--- config.mk ---
export PLATFORM = asap7
export DESIGN_NAME = div_clk_meter
export DESIGN_NICKNAME = d
export VERILOG_FILES = /design/src/rtl/div_clk_meter.sv
export SDC_FILE = /design/constraint.sdc
export NUM_CORES = 1
export LEC_CHECK = 0
export BUFFER_PORTS_ARGS = -buffer_cell BUFx4_ASAP7_75t_R
export CAP_MARGIN = 0
export CORE_MARGIN = 3
export CORE_UTILIZATION = 40
export CORNER = BC
export DETAILED_ROUTE_END_ITERATION = 10
export PLACE_DENSITY = 0.69
export SLEW_MARGIN = 5
export SYNTH_ARGS = -nofsm -noshare
export SYNTH_HDL_FRONTEND = slang
export SYNTH_SLANG_ARGS = --single-unit
--- constraint.sdc ---
# times in ps, capacitances in fF
create_clock -name sys_clk -period 540 [get_ports sys_clk]
set_input_delay 54 -clock sys_clk [delete_from_list [all_inputs] [get_ports sys_clk]]
set_output_delay 54 -clock sys_clk [all_outputs]
set_load 5 [all_outputs]
--- src/rtl/div_clk_meter.sv ---
// div_clk_meter: measures period and high time of an asynchronous divided
// clock in sys_clk cycles, flags lock on EXP_N and times out on a stuck input.
//
// state | meaning
// ------+------------------------------------------------------------
// IDLE  | disabled; counters, match count, lock and timeout cleared
// SYNC  | waiting for the first rise; no measurement is reported
// MEAS  | counting; each rise closes one period and reports it
module div_clk_meter #(
    parameter int CNT_W    = 8,
    parameter int EXP_N    = 7,
    parameter int LOCK_CNT = 4,
    parameter int TIMEOUT  = 200
) (
    input  logic             sys_clk,
    input  logic             sys_rst_n,
    input  logic             clk_in,
    input  logic             enable,
    output logic [CNT_W-1:0] period,
    output logic [CNT_W-1:0] high_time,
    output logic             meas_valid,
    output logic             meas_err,
    output logic             locked,
    output logic             timeout
);

    typedef enum logic [1:0] {ST_IDLE, ST_SYNC, ST_MEAS} state_t;

    localparam logic [CNT_W-1:0] CNT_MAX = {CNT_W{1'b1}};
    localparam logic [CNT_W-1:0] EXP_V   = CNT_W'(EXP_N);
    localparam logic [CNT_W-1:0] TMO_V   = CNT_W'(TIMEOUT);
    localparam logic [3:0]       LOCK_V  = 4'(LOCK_CNT);

    state_t           state_q, state_d;
    logic             s1_q, s1_d, s2_q, s2_d, s3_q, s3_d;
    logic [CNT_W-1:0] p_cnt_q, p_cnt_d, h_cnt_q, h_cnt_d;
    logic             h_frz_q, h_frz_d;
    logic [3:0]       match_q, match_d;
    logic [CNT_W-1:0] period_q, period_d, high_time_q, high_time_d;
    logic             meas_valid_q, meas_valid_d, meas_err_q, meas_err_d;
    logic             locked_q, locked_d, timeout_q, timeout_d;

    logic             rise, fall, tmo_hit, per_ok;
    logic [3:0]       match_inc;

    function automatic logic [CNT_W-1:0] sat_inc(input logic [CNT_W-1:0] v);
        return (v == CNT_MAX) ? v : v + CNT_W'(1);
    endfunction

    assign rise      = s2_q & ~s3_q;
    assign fall      = ~s2_q & s3_q;
    // A rise in the threshold cycle takes priority, so it masks the timeout.
    assign tmo_hit   = ~rise & (p_cnt_q >= TMO_V);
    assign per_ok    = (p_cnt_q == EXP_V);
    assign match_inc = (match_q == LOCK_V) ? LOCK_V : match_q + 4'd1;

    // State, synchronizer and datapath registers.
    always_ff @(posedge sys_clk or negedge sys_rst_n) begin
        if (!sys_rst_n) begin
            state_q      <= ST_IDLE;
            s1_q         <= 1'b0;
            s2_q         <= 1'b0;
            s3_q         <= 1'b0;
            p_cnt_q      <= '0;
            h_cnt_q      <= '0;
            h_frz_q      <= 1'b0;
            match_q      <= 4'd0;
            period_q     <= '0;
            high_time_q  <= '0;
            meas_valid_q <= 1'b0;
            meas_err_q   <= 1'b0;
            locked_q     <= 1'b0;
            timeout_q    <= 1'b0;
        end else begin
            state_q      <= state_d;
            s1_q         <= s1_d;
            s2_q         <= s2_d;
            s3_q         <= s3_d;
            p_cnt_q      <= p_cnt_d;
            h_cnt_q      <= h_cnt_d;
            h_frz_q      <= h_frz_d;
            match_q      <= match_d;
            period_q     <= period_d;
            high_time_q  <= high_time_d;
            meas_valid_q <= meas_valid_d;
            meas_err_q   <= meas_err_d;
            locked_q     <= locked_d;
            timeout_q    <= timeout_d;
        end
    end

    // Next-state logic; dropping enable always wins over edges and timeout.
    always_comb begin
        state_d = state_q;
        if (!enable) begin
            state_d = ST_IDLE;
        end else begin
            case (state_q)
                ST_IDLE: state_d = ST_SYNC;
                ST_SYNC: if (rise) state_d = ST_MEAS;
                ST_MEAS: if (rise) state_d = ST_MEAS;
                         else if (tmo_hit) state_d = ST_SYNC;
                default: state_d = ST_IDLE;
            endcase
        end
    end

    // Counters, measurement outputs, lock and timeout.
    always_comb begin
        s1_d         = clk_in;
        s2_d         = s1_q;
        s3_d         = s2_q;
        p_cnt_d      = p_cnt_q;
        h_cnt_d      = h_cnt_q;
        h_frz_d      = h_frz_q;
        match_d      = match_q;
        period_d     = period_q;
        high_time_d  = high_time_q;
        meas_valid_d = 1'b0;
        meas_err_d   = 1'b0;
        locked_d     = locked_q;
        timeout_d    = timeout_q;
        if (!enable || state_q == ST_IDLE) begin
            p_cnt_d   = '0;
            h_cnt_d   = '0;
            h_frz_d   = 1'b0;
            match_d   = 4'd0;
            locked_d  = 1'b0;
            timeout_d = 1'b0;
        end else if (rise) begin
            // The first rise after SYNC only starts counting and clears timeout.
            p_cnt_d   = CNT_W'(1);
            h_cnt_d   = CNT_W'(1);
            h_frz_d   = 1'b0;
            timeout_d = 1'b0;
            if (state_q == ST_MEAS) begin
                period_d     = p_cnt_q;
                high_time_d  = h_cnt_q;
                meas_valid_d = 1'b1;
                meas_err_d   = ~per_ok;
                match_d      = per_ok ? match_inc : 4'd0;
                locked_d     = per_ok && (match_inc == LOCK_V);
            end
        end else if (tmo_hit) begin
            p_cnt_d   = '0;
            h_cnt_d   = '0;
            h_frz_d   = 1'b0;
            match_d   = 4'd0;
            locked_d  = 1'b0;
            timeout_d = 1'b1;
        end else begin
            p_cnt_d = sat_inc(p_cnt_q);
            // High time stops counting at the fall and stays frozen until the next rise.
            if (state_q == ST_MEAS && !(h_frz_q || fall)) h_cnt_d = sat_inc(h_cnt_q);
            if (fall) h_frz_d = 1'b1;
        end
    end

    assign period     = period_q;
    assign high_time  = high_time_q;
    assign meas_valid = meas_valid_q;
    assign meas_err   = meas_err_q;
    assign locked     = locked_q;
    assign timeout    = timeout_q;

endmodule

--- asap7_excerpts/config.mk ---
# Excerpt of asap7/config.mk
# A value set with ?= is a default, which the design's own settings replace.
export DONT_USE_CELLS          = *x1p*_ASAP7* *xp*_ASAP7*
export DONT_USE_CELLS          += SDF* ICG*
export IO_PLACER_H             ?= M4
export IO_PLACER_V             ?= M5
export PLACE_DENSITY ?= 0.60
export MIN_ROUTING_LAYER       ?= M2
export MIN_CLK_ROUTING_LAYER   ?= M4
export MAX_ROUTING_LAYER       ?= M7
--- asap7_excerpts/tech.lef ---
# Excerpt of asap7/lef/asap7_tech_1x_201209.lef
LAYER M2
  TYPE ROUTING ;
  DIRECTION HORIZONTAL ;
  WIDTH 0.018 ;
  PITCH 0.045 0.036 ;
END M2
LAYER M3
  TYPE ROUTING ;
  DIRECTION VERTICAL ;
  PITCH 0.036 ;
  WIDTH 0.018 ;
END M3
LAYER M4
  TYPE ROUTING ;
  DIRECTION HORIZONTAL ;
  PITCH 0.048 ;
  WIDTH 0.024 ;
END M4
LAYER M5
  TYPE ROUTING ;
  DIRECTION VERTICAL ;
  PITCH 0.048 ;
  WIDTH 0.024 ;
END M5
LAYER M6
  TYPE ROUTING ;
  DIRECTION HORIZONTAL ;
  PITCH 0.064 ;
  WIDTH 0.032 ;
END M6
LAYER M7
  TYPE ROUTING ;
  DIRECTION VERTICAL ;
  PITCH 0.064 ;
  WIDTH 0.032 ;
  TYPE ROUTING ;
  DIRECTION VERTICAL ;
END M7
# Excerpt of asap7/lef/asap7sc7p5t_28_R_1x_220121a.lef
SITE asap7sc7p5t
  CLASS CORE ;
  SIZE 0.054 BY 0.270 ;
END asap7sc7p5t
--- asap7_excerpts/setRC.tcl ---
# Excerpt of asap7/setRC.tcl
# Resistance in kohm and capacitance in fF, per um of wire. Final timing uses extracted values instead.
set_layer_rc -layer M2 -resistance 4.62311E-02 -capacitance 1.84542E-01
set_layer_rc -layer M3 -resistance 3.63251E-02 -capacitance 1.53955E-01
set_layer_rc -layer M4 -resistance 2.03083E-02 -capacitance 1.89434E-01
set_layer_rc -layer M5 -resistance 1.93005E-02 -capacitance 1.71593E-01
set_layer_rc -layer M6 -resistance 1.18619E-02 -capacitance 1.76146E-01
set_layer_rc -layer M7 -resistance 1.25311E-02 -capacitance 1.47030E-01
set_wire_rc -signal -resistance 3.23151E-02 -capacitance 1.73323E-01
set_wire_rc -clock -resistance 5.13971E-02 -capacitance 1.44549E-01
--- asap7_excerpts/cells.lib ---
/* Parts of the Liberty data used for synthesis and timing (excerpt, values as in the source).
   Cells: for some kinds of gate, the type with the most instances after synthesis of the first run.
   Some cells of the worst setup path after synthesis of the first run are included. Some of that
   path's arcs have their delay table, with only the index points near the path's slews and loads.
   Of an arc's conditions, only those that set its delay on the path are kept. Further tables are
   examples, with their first few index points only. All files have the units and conditions of the
   first. Other cells, attributes and tables are omitted. */
/* asap7/lib/NLDM/asap7sc7p5t_AO_RVT_FF_nldm_211120.lib.gz */
library (asap7sc7p5t_AO_RVT_FF_nldm_211120) {
  delay_model : table_lookup;
  capacitive_load_unit (1,ff);
  leakage_power_unit : "1pW";
  time_unit : "1ps";
  voltage_unit : "1V";
  input_threshold_pct_fall : 50;
  input_threshold_pct_rise : 50;
  nom_temperature : 0;
  nom_voltage : 0.77;
  output_threshold_pct_fall : 50;
  output_threshold_pct_rise : 50;
  slew_lower_threshold_pct_fall : 10;
  slew_lower_threshold_pct_rise : 10;
  slew_upper_threshold_pct_fall : 90;
  slew_upper_threshold_pct_rise : 90;
  operating_conditions (PVT_0P77V_0C) {
    process : 1;
    temperature : 0;
    voltage : 0.77;
  }
  lu_table_template (delay_template_7x7_x1) {
    variable_1 : input_net_transition;
    variable_2 : total_output_net_capacitance;
  }
  cell (AO32x2_ASAP7_75t_R) {
    area : 0.13122;
    pin (Y) {
      direction : output;
      function : "(A1 * A2 * A3) + (B1 * B2)";
      max_capacitance : 92.16;
      timing () {
        related_pin : "B1";
        timing_sense : positive_unate;
        timing_type : combinational;
        when : "(A1 * A2 * !A3 * B2)";
        cell_rise (delay_template_7x7_x1) {
          index_1 ("10, 20");
          index_2 ("1.44, 2.88, 5.76");
          values ( \
            "22.4405, 25.5606, 30.5724", \
            "25.3464, 28.4376, 33.4839" \
          );
        }
      }
    }
    pin (A1) {
      direction : input;
      capacitance : 0.561922;
    }
    pin (A2) {
      direction : input;
      capacitance : 0.469544;
    }
    pin (A3) {
      direction : input;
      capacitance : 0.517215;
    }
    pin (B1) {
      direction : input;
      capacitance : 0.487359;
    }
    pin (B2) {
      direction : input;
      capacitance : 0.443631;
    }
  }
}
/* asap7/lib/NLDM/asap7sc7p5t_INVBUF_RVT_FF_nldm_220122.lib.gz */
library (asap7sc7p5t_INVBUF_RVT_FF_nldm_211120) {
  cell (INVx1_ASAP7_75t_R) {
    area : 0.04374;
    leakage_power () {
      value : 32.6162;
    }
    pin (Y) {
      direction : output;
      function : "!A";
      max_capacitance : 46.08;
    }
    pin (A) {
      direction : input;
      capacitance : 0.683716;
    }
  }
}
/* asap7/lib/NLDM/asap7sc7p5t_OA_RVT_FF_nldm_211120.lib.gz */
library (asap7sc7p5t_OA_RVT_FF_nldm_211120) {
  lu_table_template (delay_template_7x7_x1) {
    variable_1 : input_net_transition;
    variable_2 : total_output_net_capacitance;
  }
  power_lut_template (power_template_7x7_x1) {
    variable_1 : input_transition_time;
    variable_2 : total_output_net_capacitance;
  }
  cell (OA21x2_ASAP7_75t_R) {
    area : 0.10206;
    leakage_power () {
      value : 118.393;
    }
    pin (Y) {
      direction : output;
      function : "(A1 * B) + (A2 * B)";
      max_capacitance : 92.16;
      internal_power () {
        related_pin : "B";
        when : "(!A1 * A2)";
        rise_power (power_template_7x7_x1) {
          index_1 ("5, 10, 20");
          index_2 ("1.44, 2.88, 5.76");
          values ( \
            "0.2211, 0.231332, 0.242734", \
            "0.215092, 0.224645, 0.236653", \
            "0.210249, 0.217085, 0.221296" \
          );
        }
      }
    }
    pin (A1) {
      direction : input;
      capacitance : 0.618357;
    }
    pin (A2) {
      direction : input;
      capacitance : 0.64849;
    }
    pin (B) {
      direction : input;
      capacitance : 0.636321;
    }
  }
  cell (OAI21x1_ASAP7_75t_R) {
    area : 0.11664;
    pin (Y) {
      direction : output;
      function : "(!A1 * !A2) + (!B)";
      max_capacitance : 46.08;
      timing () {
        related_pin : "A2";
        timing_sense : negative_unate;
        timing_type : combinational;
        cell_rise (delay_template_7x7_x1) {
          index_1 ("5, 10, 20");
          index_2 ("0.72, 1.44");
          values ( \
            "7.62249, 9.5004", \
            "8.79694, 10.7015", \
            "10.6223, 12.7978" \
          );
        }
      }
    }
    pin (A1) {
      direction : input;
      capacitance : 1.23921;
    }
    pin (A2) {
      direction : input;
      capacitance : 1.07892;
    }
    pin (B) {
      direction : input;
      capacitance : 1.37889;
    }
  }
}
/* asap7/lib/NLDM/asap7sc7p5t_SIMPLE_RVT_FF_nldm_211120.lib.gz */
library (asap7sc7p5t_SIMPLE_RVT_FF_nldm_250407) {
  lu_table_template (delay_template_7x7) {
    variable_1 : input_net_transition;
    variable_2 : total_output_net_capacitance;
  }
  cell (AND2x2_ASAP7_75t_R) {
    area : 0.08748;
    cell_leakage_power : 91.3895;
    leakage_power () {
      value : 91.3895;
    }
    pin (Y) {
      direction : output;
      function : "(A * B)";
      max_capacitance : 92.16;
    }
    pin (A) {
      direction : input;
      capacitance : 0.565527;
    }
    pin (B) {
      direction : input;
      capacitance : 0.577011;
    }
  }
  cell (NAND2x1_ASAP7_75t_R) {
    area : 0.08748;
    cell_leakage_power : 73.0228;
    leakage_power () {
      value : 73.0228;
    }
    pin (Y) {
      direction : output;
      function : "(!A) + (!B)";
      max_capacitance : 46.08;
    }
    pin (A) {
      direction : input;
      capacitance : 1.07898;
    }
    pin (B) {
      direction : input;
      capacitance : 1.08055;
    }
  }
  cell (OR3x2_ASAP7_75t_R) {
    area : 0.10206;
    pin (Y) {
      direction : output;
      function : "(A) + (B) + (C)";
      max_capacitance : 92.16;
      timing () {
        related_pin : "C";
        timing_sense : positive_unate;
        timing_type : combinational;
        cell_fall (delay_template_7x7) {
          index_1 ("10, 20, 40");
          index_2 ("1.44, 2.88, 5.76");
          values ( \
            "25.3237, 28.2422, 32.9567", \
            "27.023, 29.9376, 34.6591", \
            "29.9781, 32.9546, 37.7433" \
          );
        }
      }
    }
    pin (A) {
      direction : input;
      capacitance : 0.654571;
    }
    pin (B) {
      direction : input;
      capacitance : 0.613134;
    }
    pin (C) {
      direction : input;
      capacitance : 0.643408;
    }
  }
  cell (OR4x1_ASAP7_75t_R) {
    area : 0.10206;
    pin (Y) {
      direction : output;
      function : "(A) + (B) + (C) + (D)";
      max_capacitance : 46.08;
      timing () {
        related_pin : "C";
        timing_sense : positive_unate;
        timing_type : combinational;
        cell_fall (delay_template_7x7) {
          index_1 ("10, 20");
          index_2 ("1.44, 2.88");
          values ( \
            "28.7735, 33.4832", \
            "30.5369, 35.2469" \
          );
        }
      }
    }
    pin (A) {
      direction : input;
      capacitance : 0.65693;
    }
    pin (B) {
      direction : input;
      capacitance : 0.613645;
    }
    pin (C) {
      direction : input;
      capacitance : 0.612334;
    }
    pin (D) {
      direction : input;
      capacitance : 0.630443;
    }
  }
}
/* asap7/lib/NLDM/asap7sc7p5t_SEQ_RVT_FF_nldm_220123.lib */
library (asap7sc7p5t_SEQ_RVT_FF_nldm_220123) {
  lu_table_template (delay_template_7x7) {
    variable_1 : input_net_transition;
    variable_2 : total_output_net_capacitance;
  }
  power_lut_template (passive_power_template_7x1) {
    variable_1 : input_transition_time;
  }
  cell (DFFASRHQNx1_ASAP7_75t_R) {
    area : 0.37908;
    leakage_power () {
      value : 190.671;
    }
    pin (QN) {
      direction : output;
      function : "IQN";
      max_capacitance : 46.08;
      timing () {
        related_pin : "CLK";
        timing_sense : non_unate;
        timing_type : rising_edge;
        cell_fall (delay_template_7x7) {
          index_1 ("5, 10, 20");
          index_2 ("2.88, 5.76");
          values ( \
            "46.7566, 56.3899", \
            "48.2945, 57.9249", \
            "51.0991, 60.73" \
          );
        }
      }
    }
    pin (CLK) {
      direction : input;
      capacitance : 0.503152;
      internal_power () {
        when : "(!D * !RESETN * !SETN * !QN)";
        rise_power (passive_power_template_7x1) {
          index_1 ("5, 10, 20");
          values ( \
            "0.3345, 0.32966, 0.324972" \
          );
        }
      }
    }
    pin (D) {
      direction : input;
      capacitance : 0.623429;
    }
    pin (RESETN) {
      direction : input;
      capacitance : 0.802909;
    }
    pin (SETN) {
      direction : input;
      capacitance : 1.16446;
    }
    ff (IQN,IQNN) {
      clear : "!SETN";
      clocked_on : "CLK";
      next_state : "!D";
      preset : "!RESETN";
    }
  }
}
* Yosys cells after proc, flatten, opt, wreduce, memory -nomap -nowiden
Index checks and enable logic that the tools add are counted.
Word-level totals: register bits after elaboration 46, output and inout bits 20, logic and storage cells 89
Operators by class: add/sub/neg operators 3, order comparisons 1, equality and inequality tests 12, multiplexer cells 37, bitwise gates (word level) 8, reductions and logical operators 14
Operators by type and width (number):
- $mux 8 | 9
- $mux 4 | 6
- $mux 1 | 17
- $add 8x1->8 const B | 2
- $eq 8x8->1 const B | 2
- $ne 4x4->1 const B | 3
- $eq 4x3->1 const B | 2
- $eq 8x3->1 const B | 1
- $ge 8x8->1 const B | 1
- $mux 2 | 4
- $reduce_bool 4->1 | 2
- $pmux 2 s3 | 1
- $reduce_and 2->1 | 3
- $not 1->1 | 5
- $add 4x1->4 const B | 1
- $and 1x1->1 | 3
- $ne 3x1->1 const B | 1
- $ne 3x3->1 const B | 1
- $reduce_and 3->1 | 1
- $reduce_bool 3->1 | 1
- $eq 2x1->1 const B | 1
- $eq 2x2->1 const B | 1
- $logic_and 1x1->1 | 2
- $logic_not 1->1 | 2
- 2 further kinds | 3

* Depth between registers and ports, before layout
Gate-level depths: netlist of the first run.
depth in word-level cells 9, depth in mapped cells 7, mapped depth without buffers 5

* Worst setup path after synthesis of the first run
OpenSTA, ideal clock, no wires.
path kind flip-flop to flip-flop, start reg p_cnt_q[0], end reg match_q[1], arrival time 177.1 ps, setup slack 348.1 ps, stages on the path, launching flop included 6, buffers on the path 0, period minus slack after synthesis 191.9 ps, cell sequence DFFASRHQNx1 > OR3x2 > OR4x1 > OR3x2 > OAI21x1 > AO32x2
Between the ends: cells in the longest elaborated chain, start to end 5, elaborated cells on any way between the ends 9, classes of those cells 1 x order compare; 1 x eq/ne; 4 x mux; 1 x bitwise; 2 x reduce/logical
RTL lines:
- start, declared | line 36 | logic [CNT_W-1:0] p_cnt_q, p_cnt_d, h_cnt_q, h_cnt_d;
- start signal, assigned | line 79 | p_cnt_q <= p_cnt_d;
- branches (longest 5 deep; another with $ge 8x8->1)
- end signal, assigned | line 82 | match_q <= match_d;
- end, declared | line 38 | logic [3:0] match_q, match_d;
Parallel ways; which one is timed is not known. The select of a mux whose other input is x is not followed. A chain may end at the register's enable or synchronous reset.

* Worst setup path in the final report of the first run
start reg state_q[1], end reg period_q[7], in the netlist period[7]
Between the ends: cells in the longest elaborated chain, start to end 4, elaborated cells on any way between the ends 5, classes of those cells 1 x eq/ne; 1 x bitwise; 3 x reduce/logical
RTL lines:
- start, declared | line 34 | state_t state_q, state_d;
- start signal, assigned | line 75 | state_q <= state_d;
- $logic_not 2->1 | line 123 | if (!enable || state_q == ST_IDLE) begin
- $logic_or 1x1->1 | line 123
- $not 1->1 (no line)
- $reduce_and 3->1 (no line) (*)
- end signal, assigned | line 83 | period_q <= period_d;
- end, declared | line 39 | logic [CNT_W-1:0] period_q, period_d, high_time_q, high_time_d;
Every way passes the cells marked *; elsewhere a longest branch is shown, timed or not.

* The excerpt's cells in the synthesized netlist of the first run
Instances and area:
- DFFASRHQNx1 | number 46, area 17.438 um^2
- INVx1 | number 31, area 1.356 um^2
- NAND2x1 | number 23, area 2.012 um^2
- OA21x2 | number 21, area 2.143 um^2
- AND2x2 | number 13, area 1.137 um^2
- OAI21x1 | number 5, area 0.583 um^2
- OR3x2 | number 3, area 0.306 um^2
- OR4x1 | number 3, area 0.306 um^2
- AO32x2 | number 1, area 0.131 um^2
- types not in the excerpt (21) | number 72, area 7.552 um^2
- all cells | number 218, area 32.965 um^2

* Cell delays on the worst setup path before layout of the first run
OpenSTA, ideal clock, no wires.
Start of the path: path kind flip-flop to flip-flop, launch clock arrival 0.0 ps
Arc by arc:
- DFFASRHQNx1 | timing arc CLK to QN, edges rise to fall, slew at the input 0.0 ps, load capacitance 4.45 fF, cell delay 50.5 ps, output arrival 50.5 ps
- OR3x2 | timing arc C to Y, edges fall to fall, slew at the input 34.3 ps, load capacitance 3.51 fF, cell delay 33.1 ps, output arrival 83.6 ps
- OR4x1 | timing arc C to Y, edges fall to fall, slew at the input 15.8 ps, load capacitance 2.58 fF, cell delay 33.5 ps, output arrival 117.1 ps
- OR3x2 | timing arc C to Y, edges fall to fall, slew at the input 19.2 ps, load capacitance 2.80 fF, cell delay 29.7 ps, output arrival 146.8 ps
- OAI21x1 | timing arc A2 to Y, edges fall to rise, slew at the input 13.8 ps, load capacitance 0.49 fF, cell delay 8.8 ps, output arrival 155.6 ps
- AO32x2 | timing arc B1 to Y, edges rise to rise, slew at the input 12.7 ps, load capacitance 0.62 fF, cell delay 21.5 ps, output arrival 177.1 ps
End of the path: arrival time 177.1 ps, required time 525.2 ps, setup slack 348.1 ps

==> flow_metrics.env, run 1 <==
export IMPL_min_delay_start="clk_in"
export IMPL_peakVddDrop_uv=1820
export IMPL_setup_violations=0
export IMPL_maxSlewHeadroom_pct=34.0
export IMPL_insertion_delay_ps=43
export IMPL_layout_common_cells="DFFASRHQNx1 (46), TIEHIx1 (46), INVx1 (31)"
export IMPL_start_util_pct=42.3
export IMPL_postCtsSetupRepairBufs=0
export IMPL_grt_pass1_wl_um=911
export IMPL_rsz0062_at_grt="false"
export IMPL_coreArea_um2=77.9
export IMPL_first_iter_violations=57
export IMPL_h_tree_depth=2
export IMPL_finalHoldViolations=0
export IMPL_io_buffers=23
export IMPL_wl_um=541
export IMPL_crit_chain="INVx1 > AND2x2 > AND3x1 > OA21x2"
export IMPL_cts_tree="built"
export IMPL_p_per_area_nw_per_um2=5800
export IMPL_switchingPower_uw=86.6
export IMPL_gp_congestion=0.528
export IMPL_swShare_pct=38.2
export IMPL_worstHoldPathCells=1
export IMPL_p_leak_nw=17.7
export IMPL_nets=288
export IMPL_vias=2013
export IMPL_drc=0
export IMPL_cp_start_kind="flop"
export IMPL_p_int_uw=140
export IMPL_clk_pin_slew_ps=32
export IMPL_wl_per_cell_um=1.55
export IMPL_ys_types=30
export IMPL_finalCritPeriodShare_pct=47.8
export IMPL_critPathSlowestCell="AND3x1"
export IMPL_reg2reg_depth=4
export IMPL_reg2reg_slack_ps=282
export IMPL_via_per_inst=5.77
export IMPL_power_frac_comb_pct=27.6
export IMPL_synth_avg_cell_area_um2=0.151
export IMPL_min_period_ps=258
export IMPL_min_path_type="in2reg"
export IMPL_yosys_register_bits=46
export IMPL_timing_setup_tns_ps=0
export IMPL_clockBufferDepth=2
export IMPL_grt_overflow=0
export IMPL_skew_ps=5.02
export IMPL_io_pins=24
export IMPL_critical_path_max_stage_delay_ps=96
export IMPL_power_frac_seq_pct=44.1
export IMPL_syn_inst=218
export IMPL_criticalPathCategory="reg2reg"
export IMPL_hold_buffers=0
export IMPL_cp_max_fo=34
export IMPL_final_max_slew_viol_count=0
export IMPL_netlist_area_um2=33.0
export IMPL_die_x_um=15.1
export IMPL_cts_buffers=5
export IMPL_crit_arrival_ps=287
export IMPL_crit_path_end_kind="flop"
export IMPL_cap_violations=0
export IMPL_yosys_warnings=1
export IMPL_grt_pass1_vias=1846
export IMPL_drive_gt1_share_pct=28.4
export IMPL_cp_data_required_time_ps=569
export IMPL_finalCoreUtilization_pct=50.2
export IMPL_postSynth_asyncResetShare_pct=100
export IMPL_fp_row_count=32
export IMPL_place_hpwl_um=409
export IMPL_dr_pass1_iters=3
export IMPL_rr_startpoint="state_q[1]"
export IMPL_status="complete, no violations"
export IMPL_grt_util_all_layers_pct=3.05
export IMPL_cts_num_sinks=46
export IMPL_seq_area_frac_synth_pct=52.9
export IMPL_drtAntennaViolNets=0
export IMPL_ys_flop_type="DFFASRHQNx1"
export IMPL_antenna_cells=0
export IMPL_p_clk_share_pct=28.3
export IMPL_reg2reg_to="period[7]"
export IMPL_cts_root_buffer="BUFx2"
export IMPL_tightest_slew_ps=211
export IMPL_area_delta_synth_final_pct=18.6
export IMPL_die_height_um=15.1
export IMPL_fmax_mhz=3870
export IMPL_hold_end="s1_q"
export IMPL_post_cts_resized=0
export IMPL_die_area_um2=227
export IMPL_grt_max_degree=47
export IMPL_nFillCells=430
## per-layer routing
layer  vias up  GRT usage (%)  wire length (µm)
M3          76           5.75               268
M2        1128           6.92               222
M4          15           1.48                40
M6           0              0                 0
M5           0          0.683                 9
M7           -              0                 0
M1         794              -                 -
## power by group through the flow
| stage | Combinational [mW] | Sequential, mW | Clock, mW |
|---|---|---|---|
| 6_report | 0.0626 | 0.100 | 0.0642 |
| 5_1_grt | 0.0662 | 0.101 | 0.0695 |
| 4_1_cts | 0.0640 | 0.100 | 0.0652 |
| 3_5_place_dp | 0.0638 | 0.103 | 0 |
| 3_3_place_gp | 0.0635 | 0.103 | 0 |
| 2_1_floorplan | 0.0418 | 0.102 | 0 |
## critical path: cells and delay by family, from the launching register on
family,cells,cell delay [ps]
buffers and inverters,1,20
flip-flops,1,58
AND/OR/NAND/NOR,2,117
AO/OA/AOI/OAI,1,35
## flip-flops by register name, summed over array words and instances, names as in the netlist, 2 cells and up
signal	flops
h_cnt_q	8
high_time	8
p_cnt_q	8
period	8
match_q	4
state_q	2
## cells by family after synthesis
group,count (synthesis),synth area share (%)
and+or+nand+nor,79,23.2
xor gates and xnor gates,4,1.95
AOI/OAI and AO/OA,47,15.4
DFF,46,52.9
buffers and inverters,41,6.46
other,1,0.133
## per-stage QoR
stage / cell area, µm² / hold WS (ps) / worst slack (ps) / cells / power (mW)
floorplan: 34.9 / 30.8 / 348 / 263 / 0.144
global placement: 38.4 / 31.6 / 297 / 341 / 0.166
detailed placement: 38.4 / 31.8 / 291 / 341 / 0.167
CTS: 39.1 / 10.6 / 286 / 349 / 0.229
global route: 39.1 / 8.38 / 269 / 349 / 0.236
finish: 39.1 / 11.9 / 282 / 349 / 0.227
## area by class of cell
cell class                      count  area, µm²  share of cell area, %
Clock buffer                        5      0.365                  0.932
Clock inverter                      3      0.292                  0.746
Inverter                           32       1.41                   3.62
Multi-Input combinational cell    130       13.4                   34.2
Sequential cell                    46       17.4                   44.6
Tap cell                           64       1.87                   4.77
Tie cell                           46       2.01                   5.15
Timing Repair Buffer               23       2.35                   6.01
## cells in the mapped netlist (2+ instances only)
cell          n  area share [%]
AND2x2       13             3.4
AND3x1       12             3.2
AO21x1       10             2.7
AO221x1       2            0.88
AOI21x1       3             1.1
BUFx2         5             1.1
BUFx3         4             1.1
DFFASRHQNx1  46              53
INVx1        31             4.1
NAND2x1      23             6.1
NOR2x1        5             1.3
NOR3x1        3             1.5
OA21x2       21             6.5
OAI21x1       5             1.8
OAI22x1       4             1.8
OR2x2         3            0.80
OR3x1         9             2.4
OR3x2         3            0.93
OR4x1         3            0.93
XOR2x2        3             1.5
## worst max-delay path by stage
stage	end	slack (ps)	start
CTS	high_time[0]	286	state_q[1]
finish	period[7]	282	state_q[1]
global placement	period[1]	297	state_q[1]
detailed placement	period[3]	291	state_q[1]
global route	high_time[0]	269	state_q[1]
floorplan	match_q[1]	348	p_cnt_q[0]
Note: power is estimated with default switching activity, not from simulation.
==> run 2, diff against run 1 <==
- clock period: 540 -> 265 ps (I/O delays scaled with it)
==> run 2 against run 1 <==
Net effect: register-to-register slack lost 230 ps; setup slack lost 230 ps; non-clock buffer count grew 5; clock power grew 84%; utilization grew 0.39 points; first-iteration DRC count grew 5.3%; design area grew 0.78%; critical endpoint is now match_q[3].
==> flow_metrics.env, run 2 (synthesis results as in run 1) <==
export IMPL_status="complete, no violations"
export IMPL_cp_max_fo=8
export IMPL_power_frac_comb_pct=28.5
export IMPL_wl_m2_um=235
export IMPL_crit_path_end_kind="flop"
export IMPL_maxSlewHeadroom_pct=70.0
export IMPL_rsz0062_at_grt="false"
export IMPL_switchingPower_uw=162
export IMPL_fp_row_count=32
export IMPL_critical_path_max_stage_delay_ps=63
export IMPL_die_x_um=15.1
export IMPL_coreArea_um2=77.9
export IMPL_finalCritPeriodShare_pct=79.6
export IMPL_power_frac_seq_pct=45.2
export IMPL_area_delta_synth_final_pct=19.5
export IMPL_cp_data_required_time_ps=292
export IMPL_grt_overflow=0
export IMPL_final_max_slew_viol_count=0
export IMPL_nets=293
export IMPL_gp_congestion=0.558
export IMPL_grt_util_all_layers_pct=3.02
export IMPL_io_buffers=23
export IMPL_p_per_area_nw_per_um2=11400
export IMPL_insertion_delay_ps=41
export IMPL_timing_setup_tns_ps=0
export IMPL_dr_pass1_iters=3
export IMPL_via_per_inst=5.69
export IMPL_criticalPathCategory="reg2reg"
export IMPL_cts_root_buffer="BUFx2"
export IMPL_p_clk_share_pct=26.2
export IMPL_die_height_um=15.1
export IMPL_cts_num_sinks=46
export IMPL_h_tree_depth=2
export IMPL_drtAntennaViolNets=0
export IMPL_swShare_pct=36.0
export IMPL_die_area_um2=227
export IMPL_wl_per_cell_um=1.53
export IMPL_crit_family="simple AND/OR/NAND/NOR gates"
export IMPL_layout_common_cells="DFFASRHQNx1 (46), TIEHIx1 (46), INVx1 (31)"
export IMPL_crit_arrival_ps=238
export IMPL_critPathSlowestCell="DFFASRHQNx1"
export IMPL_min_path_type="in2async"
export IMPL_rr_startpoint="p_cnt_q[3]"
export IMPL_wl_um=542
export IMPL_clockBufferDepth=2
export IMPL_min_period_ps=211
export IMPL_cap_violations=0
export IMPL_critPathLaunch="p_cnt_q[3]"
export IMPL_setup_violations=0
export IMPL_cts_tree="built"
export IMPL_p_leak_nw=17.9
export IMPL_drc=0
export IMPL_p_int_uw=288
export IMPL_grt_pass1_wl_um=905
export IMPL_cts_buffers=5
export IMPL_wl_m4_um=30
export IMPL_place_hpwl_um=407
export IMPL_fmax_mhz=4740
export IMPL_finalCoreUtilization_pct=50.6
export IMPL_antenna_cells=0
export IMPL_peakVddDrop_uv=2920
export IMPL_io_pins=24
export IMPL_drive_gt1_share_pct=29.7
export IMPL_reg2reg_slack_ps=54
export IMPL_vias=2016
export IMPL_cp_start_kind="flop"
export IMPL_highest_layer="M5"
export IMPL_finalHoldViolations=0
export IMPL_crit_chain="AND3x4 > NOR3x2 > AO221x1 > AND3x1 > AO21x1"
export IMPL_start_util_pct=42.3
export IMPL_dr_wl_m3_um=266
export IMPL_grt_max_degree=47
export IMPL_grt_pass1_vias=1804
export IMPL_first_iter_violations=60
export IMPL_postCtsSetupRepairBufs=0
export IMPL_tightest_slew_ps=96.1
export IMPL_crit_buf_inv=0
export IMPL_skew_ps=4.41
export IMPL_clk_pin_slew_ps=30
run 2: cell count changes in the layout (fill, tap and decap cells not counted):
cell	delta
INVx3	+1
BUFx3	+1
INVx4	-1
BUFx2	+6
INVx5	-2
run 2: layout make-up:
cell class | instances | area (µm²)
tie cells | 46 | 2.01
multi-input cells | 130 | 13.4
inverters | 32 | 1.41
clock inverters | 1 | 0.0729
repair buffers | 28 | 2.73
well taps | 64 | 1.87
fillers | 423 | 38.5
clock buffers | 7 | 0.510
flip-flops and latches | 46 | 17.4
run 2: path summary, 6_finish.rpt:
path / to / cells past startpoint
setup / recovery: match_q[3] / 5
hold / removal: locked / 2
setup reg to reg: match_q[3] / 5
hold reg to reg: s2_q / 1
max in group asynchronous: h_cnt_q[0] / 2
min in group sys_clk: s1_q / 3
run 2: metal layers:
layer  vias up  GRT usage (%)
M7           -              0
M6           0              0
M5           0          0.630
M4          15           1.28
M3          70           5.79
M2        1127           6.95
M1         804              -
run 2: through the flow:
| stage | power [mW] | instances | area, µm² | hold WS [ps] | worst slack (ps) |
|---|---|---|---|---|---|
| after CTS | 0.456 | 353 | 39.3 | 0.944 | 55.7 |
| final | 0.450 | 354 | 39.4 | 6.83 | 53.9 |
| after floorplan | 0.293 | 263 | 34.9 | 9.60 | 73.1 |
| after detailed placement | 0.339 | 342 | 38.5 | 31.7 | 60.8 |
| after global placement | 0.338 | 342 | 38.5 | 31.5 | 62.8 |
| after global routing | 0.468 | 354 | 39.4 | 5.07 | 50.8 |
run 2: timing repair:
item                                   4_1_cts  5_1_grt
gates resized for setup                      0        0
endpoints found under the hold margin       27        1
hold buffers                                 3        1
run 2: power by group through the flow:
stage                     sequential, mW  clock (mW)  combinational, mW
after CTS                          0.204       0.121              0.131
after global placement             0.209           0              0.129
after detailed placement           0.209           0              0.130
final                              0.204       0.118              0.128
after global routing               0.205       0.128              0.136
after floorplan                    0.208           0             0.0852
==> run 3, diff against run 2 <==
- clock period: 265 -> 221 ps (I/O delays scaled with it)
==> run 3 against run 2 <==
Net effect: maximum frequency up 4.8%; first-iteration DRC count decreased by 57%; wire length rose by 2.0%; register-to-register slack got worse by 34 ps; via count rose by 3.4%; sequential share of layout area is 1.2 points lower; clock skew down 0.17 ps; non-clock buffer count rose by 8; highest routed layer unchanged.
==> flow_metrics.env, run 3 (synthesis results as in run 1) <==
export IMPL_switchingPower_uw=200
export IMPL_setup_violations=0
export IMPL_skew_ps=4.23
export IMPL_cp_data_required_time_ps=249
export IMPL_reg2reg_depth=5
export IMPL_first_iter_violations=26
export IMPL_drc=0
export IMPL_die_x_um=15.1
export IMPL_cts_tree="built"
export IMPL_place_hpwl_um=421
export IMPL_p_per_area_nw_per_um2=14800
export IMPL_hold_buffers=4
export IMPL_fmax_mhz=4960
export IMPL_status="complete, no violations"
export IMPL_io_pins=24
export IMPL_crit_arrival_ps=229
export IMPL_wl_per_cell_um=1.53
export IMPL_h_tree_depth=2
export IMPL_fp_row_count=32
export IMPL_cap_violations=0
export IMPL_final_max_slew_viol_count=0
export IMPL_min_period_ps=201
export IMPL_grt_max_degree=47
export IMPL_drtAntennaViolNets=0
export IMPL_maxSlewHeadroom_pct=73.3
export IMPL_post_cts_resized=0
export IMPL_grt_pass1_vias=1943
export IMPL_via_per_inst=5.76
export IMPL_grt_pass1_wl_um=922
export IMPL_critPathLaunch="p_cnt_q[2]"
export IMPL_rsz0062_at_grt="false"
export IMPL_cp_max_fo=5
export IMPL_wl_um=553
export IMPL_p_total_uw=597
export IMPL_nets=301
export IMPL_io_buffers=23
export IMPL_min_path_type="in2async"
export IMPL_whs_ps=1.98
export IMPL_seq_area_um2=17.4
export IMPL_rr_startpoint="p_cnt_q[2]"
export IMPL_antenna_cells=0
export IMPL_reg2reg_to="match_q[1]"
export IMPL_p_int_uw=397
export IMPL_insertion_delay_ps=42
export IMPL_crit_end="match_q[1]"
export IMPL_dr_pass1_iters=4
export IMPL_p_leak_nw=19.4
export IMPL_grt_overflow=0
export IMPL_layout_common_cells="DFFASRHQNx1 (46), TIEHIx1 (46), INVx1 (31)"
export IMPL_die_area_um2=227
export IMPL_criticalPathCategory="reg2reg"
export IMPL_finalHoldViolations=0
export IMPL_cts_buffers=5
export IMPL_timing_setup_tns_ps=0
export IMPL_cp_start_kind="flop"
export IMPL_multi_input_area_um2=13.4
export IMPL_drive_gt1_share_pct=31.5
export IMPL_reg2reg_slack_ps=20
export IMPL_power_frac_comb_pct=26.4
export IMPL_swShare_pct=33.5
export IMPL_die_height_um=15.1
export IMPL_cts_root_buffer="BUFx2"
export IMPL_power_frac_seq_pct=40.6
export IMPL_cts_num_sinks=46
export IMPL_vias=2085
export IMPL_coreArea_um2=77.9
export IMPL_finalCritPeriodShare_pct=91.1
export IMPL_grt_util_all_layers_pct=3.07
export IMPL_postCtsSetupRepairBufs=0
export IMPL_clockBufferDepth=2
export IMPL_peakVddDrop_uv=3660
export IMPL_nFillCells=411
export IMPL_clk_pin_slew_ps=31
export IMPL_tightest_slew_ps=85.5
export IMPL_gp_congestion=0.543
export IMPL_crit_path_end_kind="flop"
export IMPL_area_delta_synth_final_pct=22.8
export IMPL_start_util_pct=42.3
export IMPL_p_clk_share_pct=32.9
## run 3: how the worst min path moves through the flow
stage                    from         end  slack (ps)  cells after the start
floorplan           sys_rst_n  h_cnt_q[0]           5                      0
global placement       clk_in        s1_q          28                      1
detailed placement     clk_in        s1_q          29                      1
CTS                 sys_rst_n      locked           3                      2
global route        sys_rst_n      locked        0.05                      2
finish              sys_rst_n      locked           2                      2
## run 3: per-stage QoR
| stage | area, µm² | cells | setup slack (ps) | utilization, % |
|---|---|---|---|---|
| global route | 40.5 | 362 | 15.8 | 51.9 |
| CTS | 40.5 | 362 | 20.7 | 51.9 |
| global placement | 39.3 | 350 | 29.5 | 50.4 |
| finish | 40.5 | 362 | 19.6 | 51.9 |
| floorplan | 34.9 | 263 | 29.1 | - |
| detailed placement | 39.3 | 350 | 26.3 | 50.4 |
## run 3: worst max-delay path, cell delays in order (launching register included)
cell,delay (ps)
DFFASRHQNx1,55
OR3x2,34
OR4x1,36
OR3x2,31
OAI21x1,9
AO32x2,22
## run 3: final cells by class
| class | count | area share [%] |
|---|---|---|
| tie | 46 | 4.97 |
| clock buffer | 7 | 2.05 |
| clock inverter | 1 | 0.180 |
| inverter | 32 | 3.49 |
| timing repair buffer | 36 | 8.61 |
| sequential | 46 | 43.1 |
| multi-input combinational | 130 | 33.0 |
| tap | 64 | 4.61 |
## run 3: power by group through the flow
stage	Combinational (mW)	Clock [mW]	Sequential, mW
6_report	0.158	0.197	0.242
5_1_grt	0.167	0.209	0.244
4_1_cts	0.161	0.200	0.243
3_5_place_dp	0.159	0	0.249
3_3_place_gp	0.159	0	0.249
2_1_floorplan	0.102	0	0.250
## run 3: metal layers
metal  GRT usage, %  up-vias  wire [µm]  part of all wire, %
M1                -      820          -                    -
M2             6.77     1157        227                   41
M3             6.12       89        274                   50
M4             1.24       19         40                  7.2
M5            0.736        0         11                  2.0
M6                0        0          0                    0
M7                0        -          0                    0
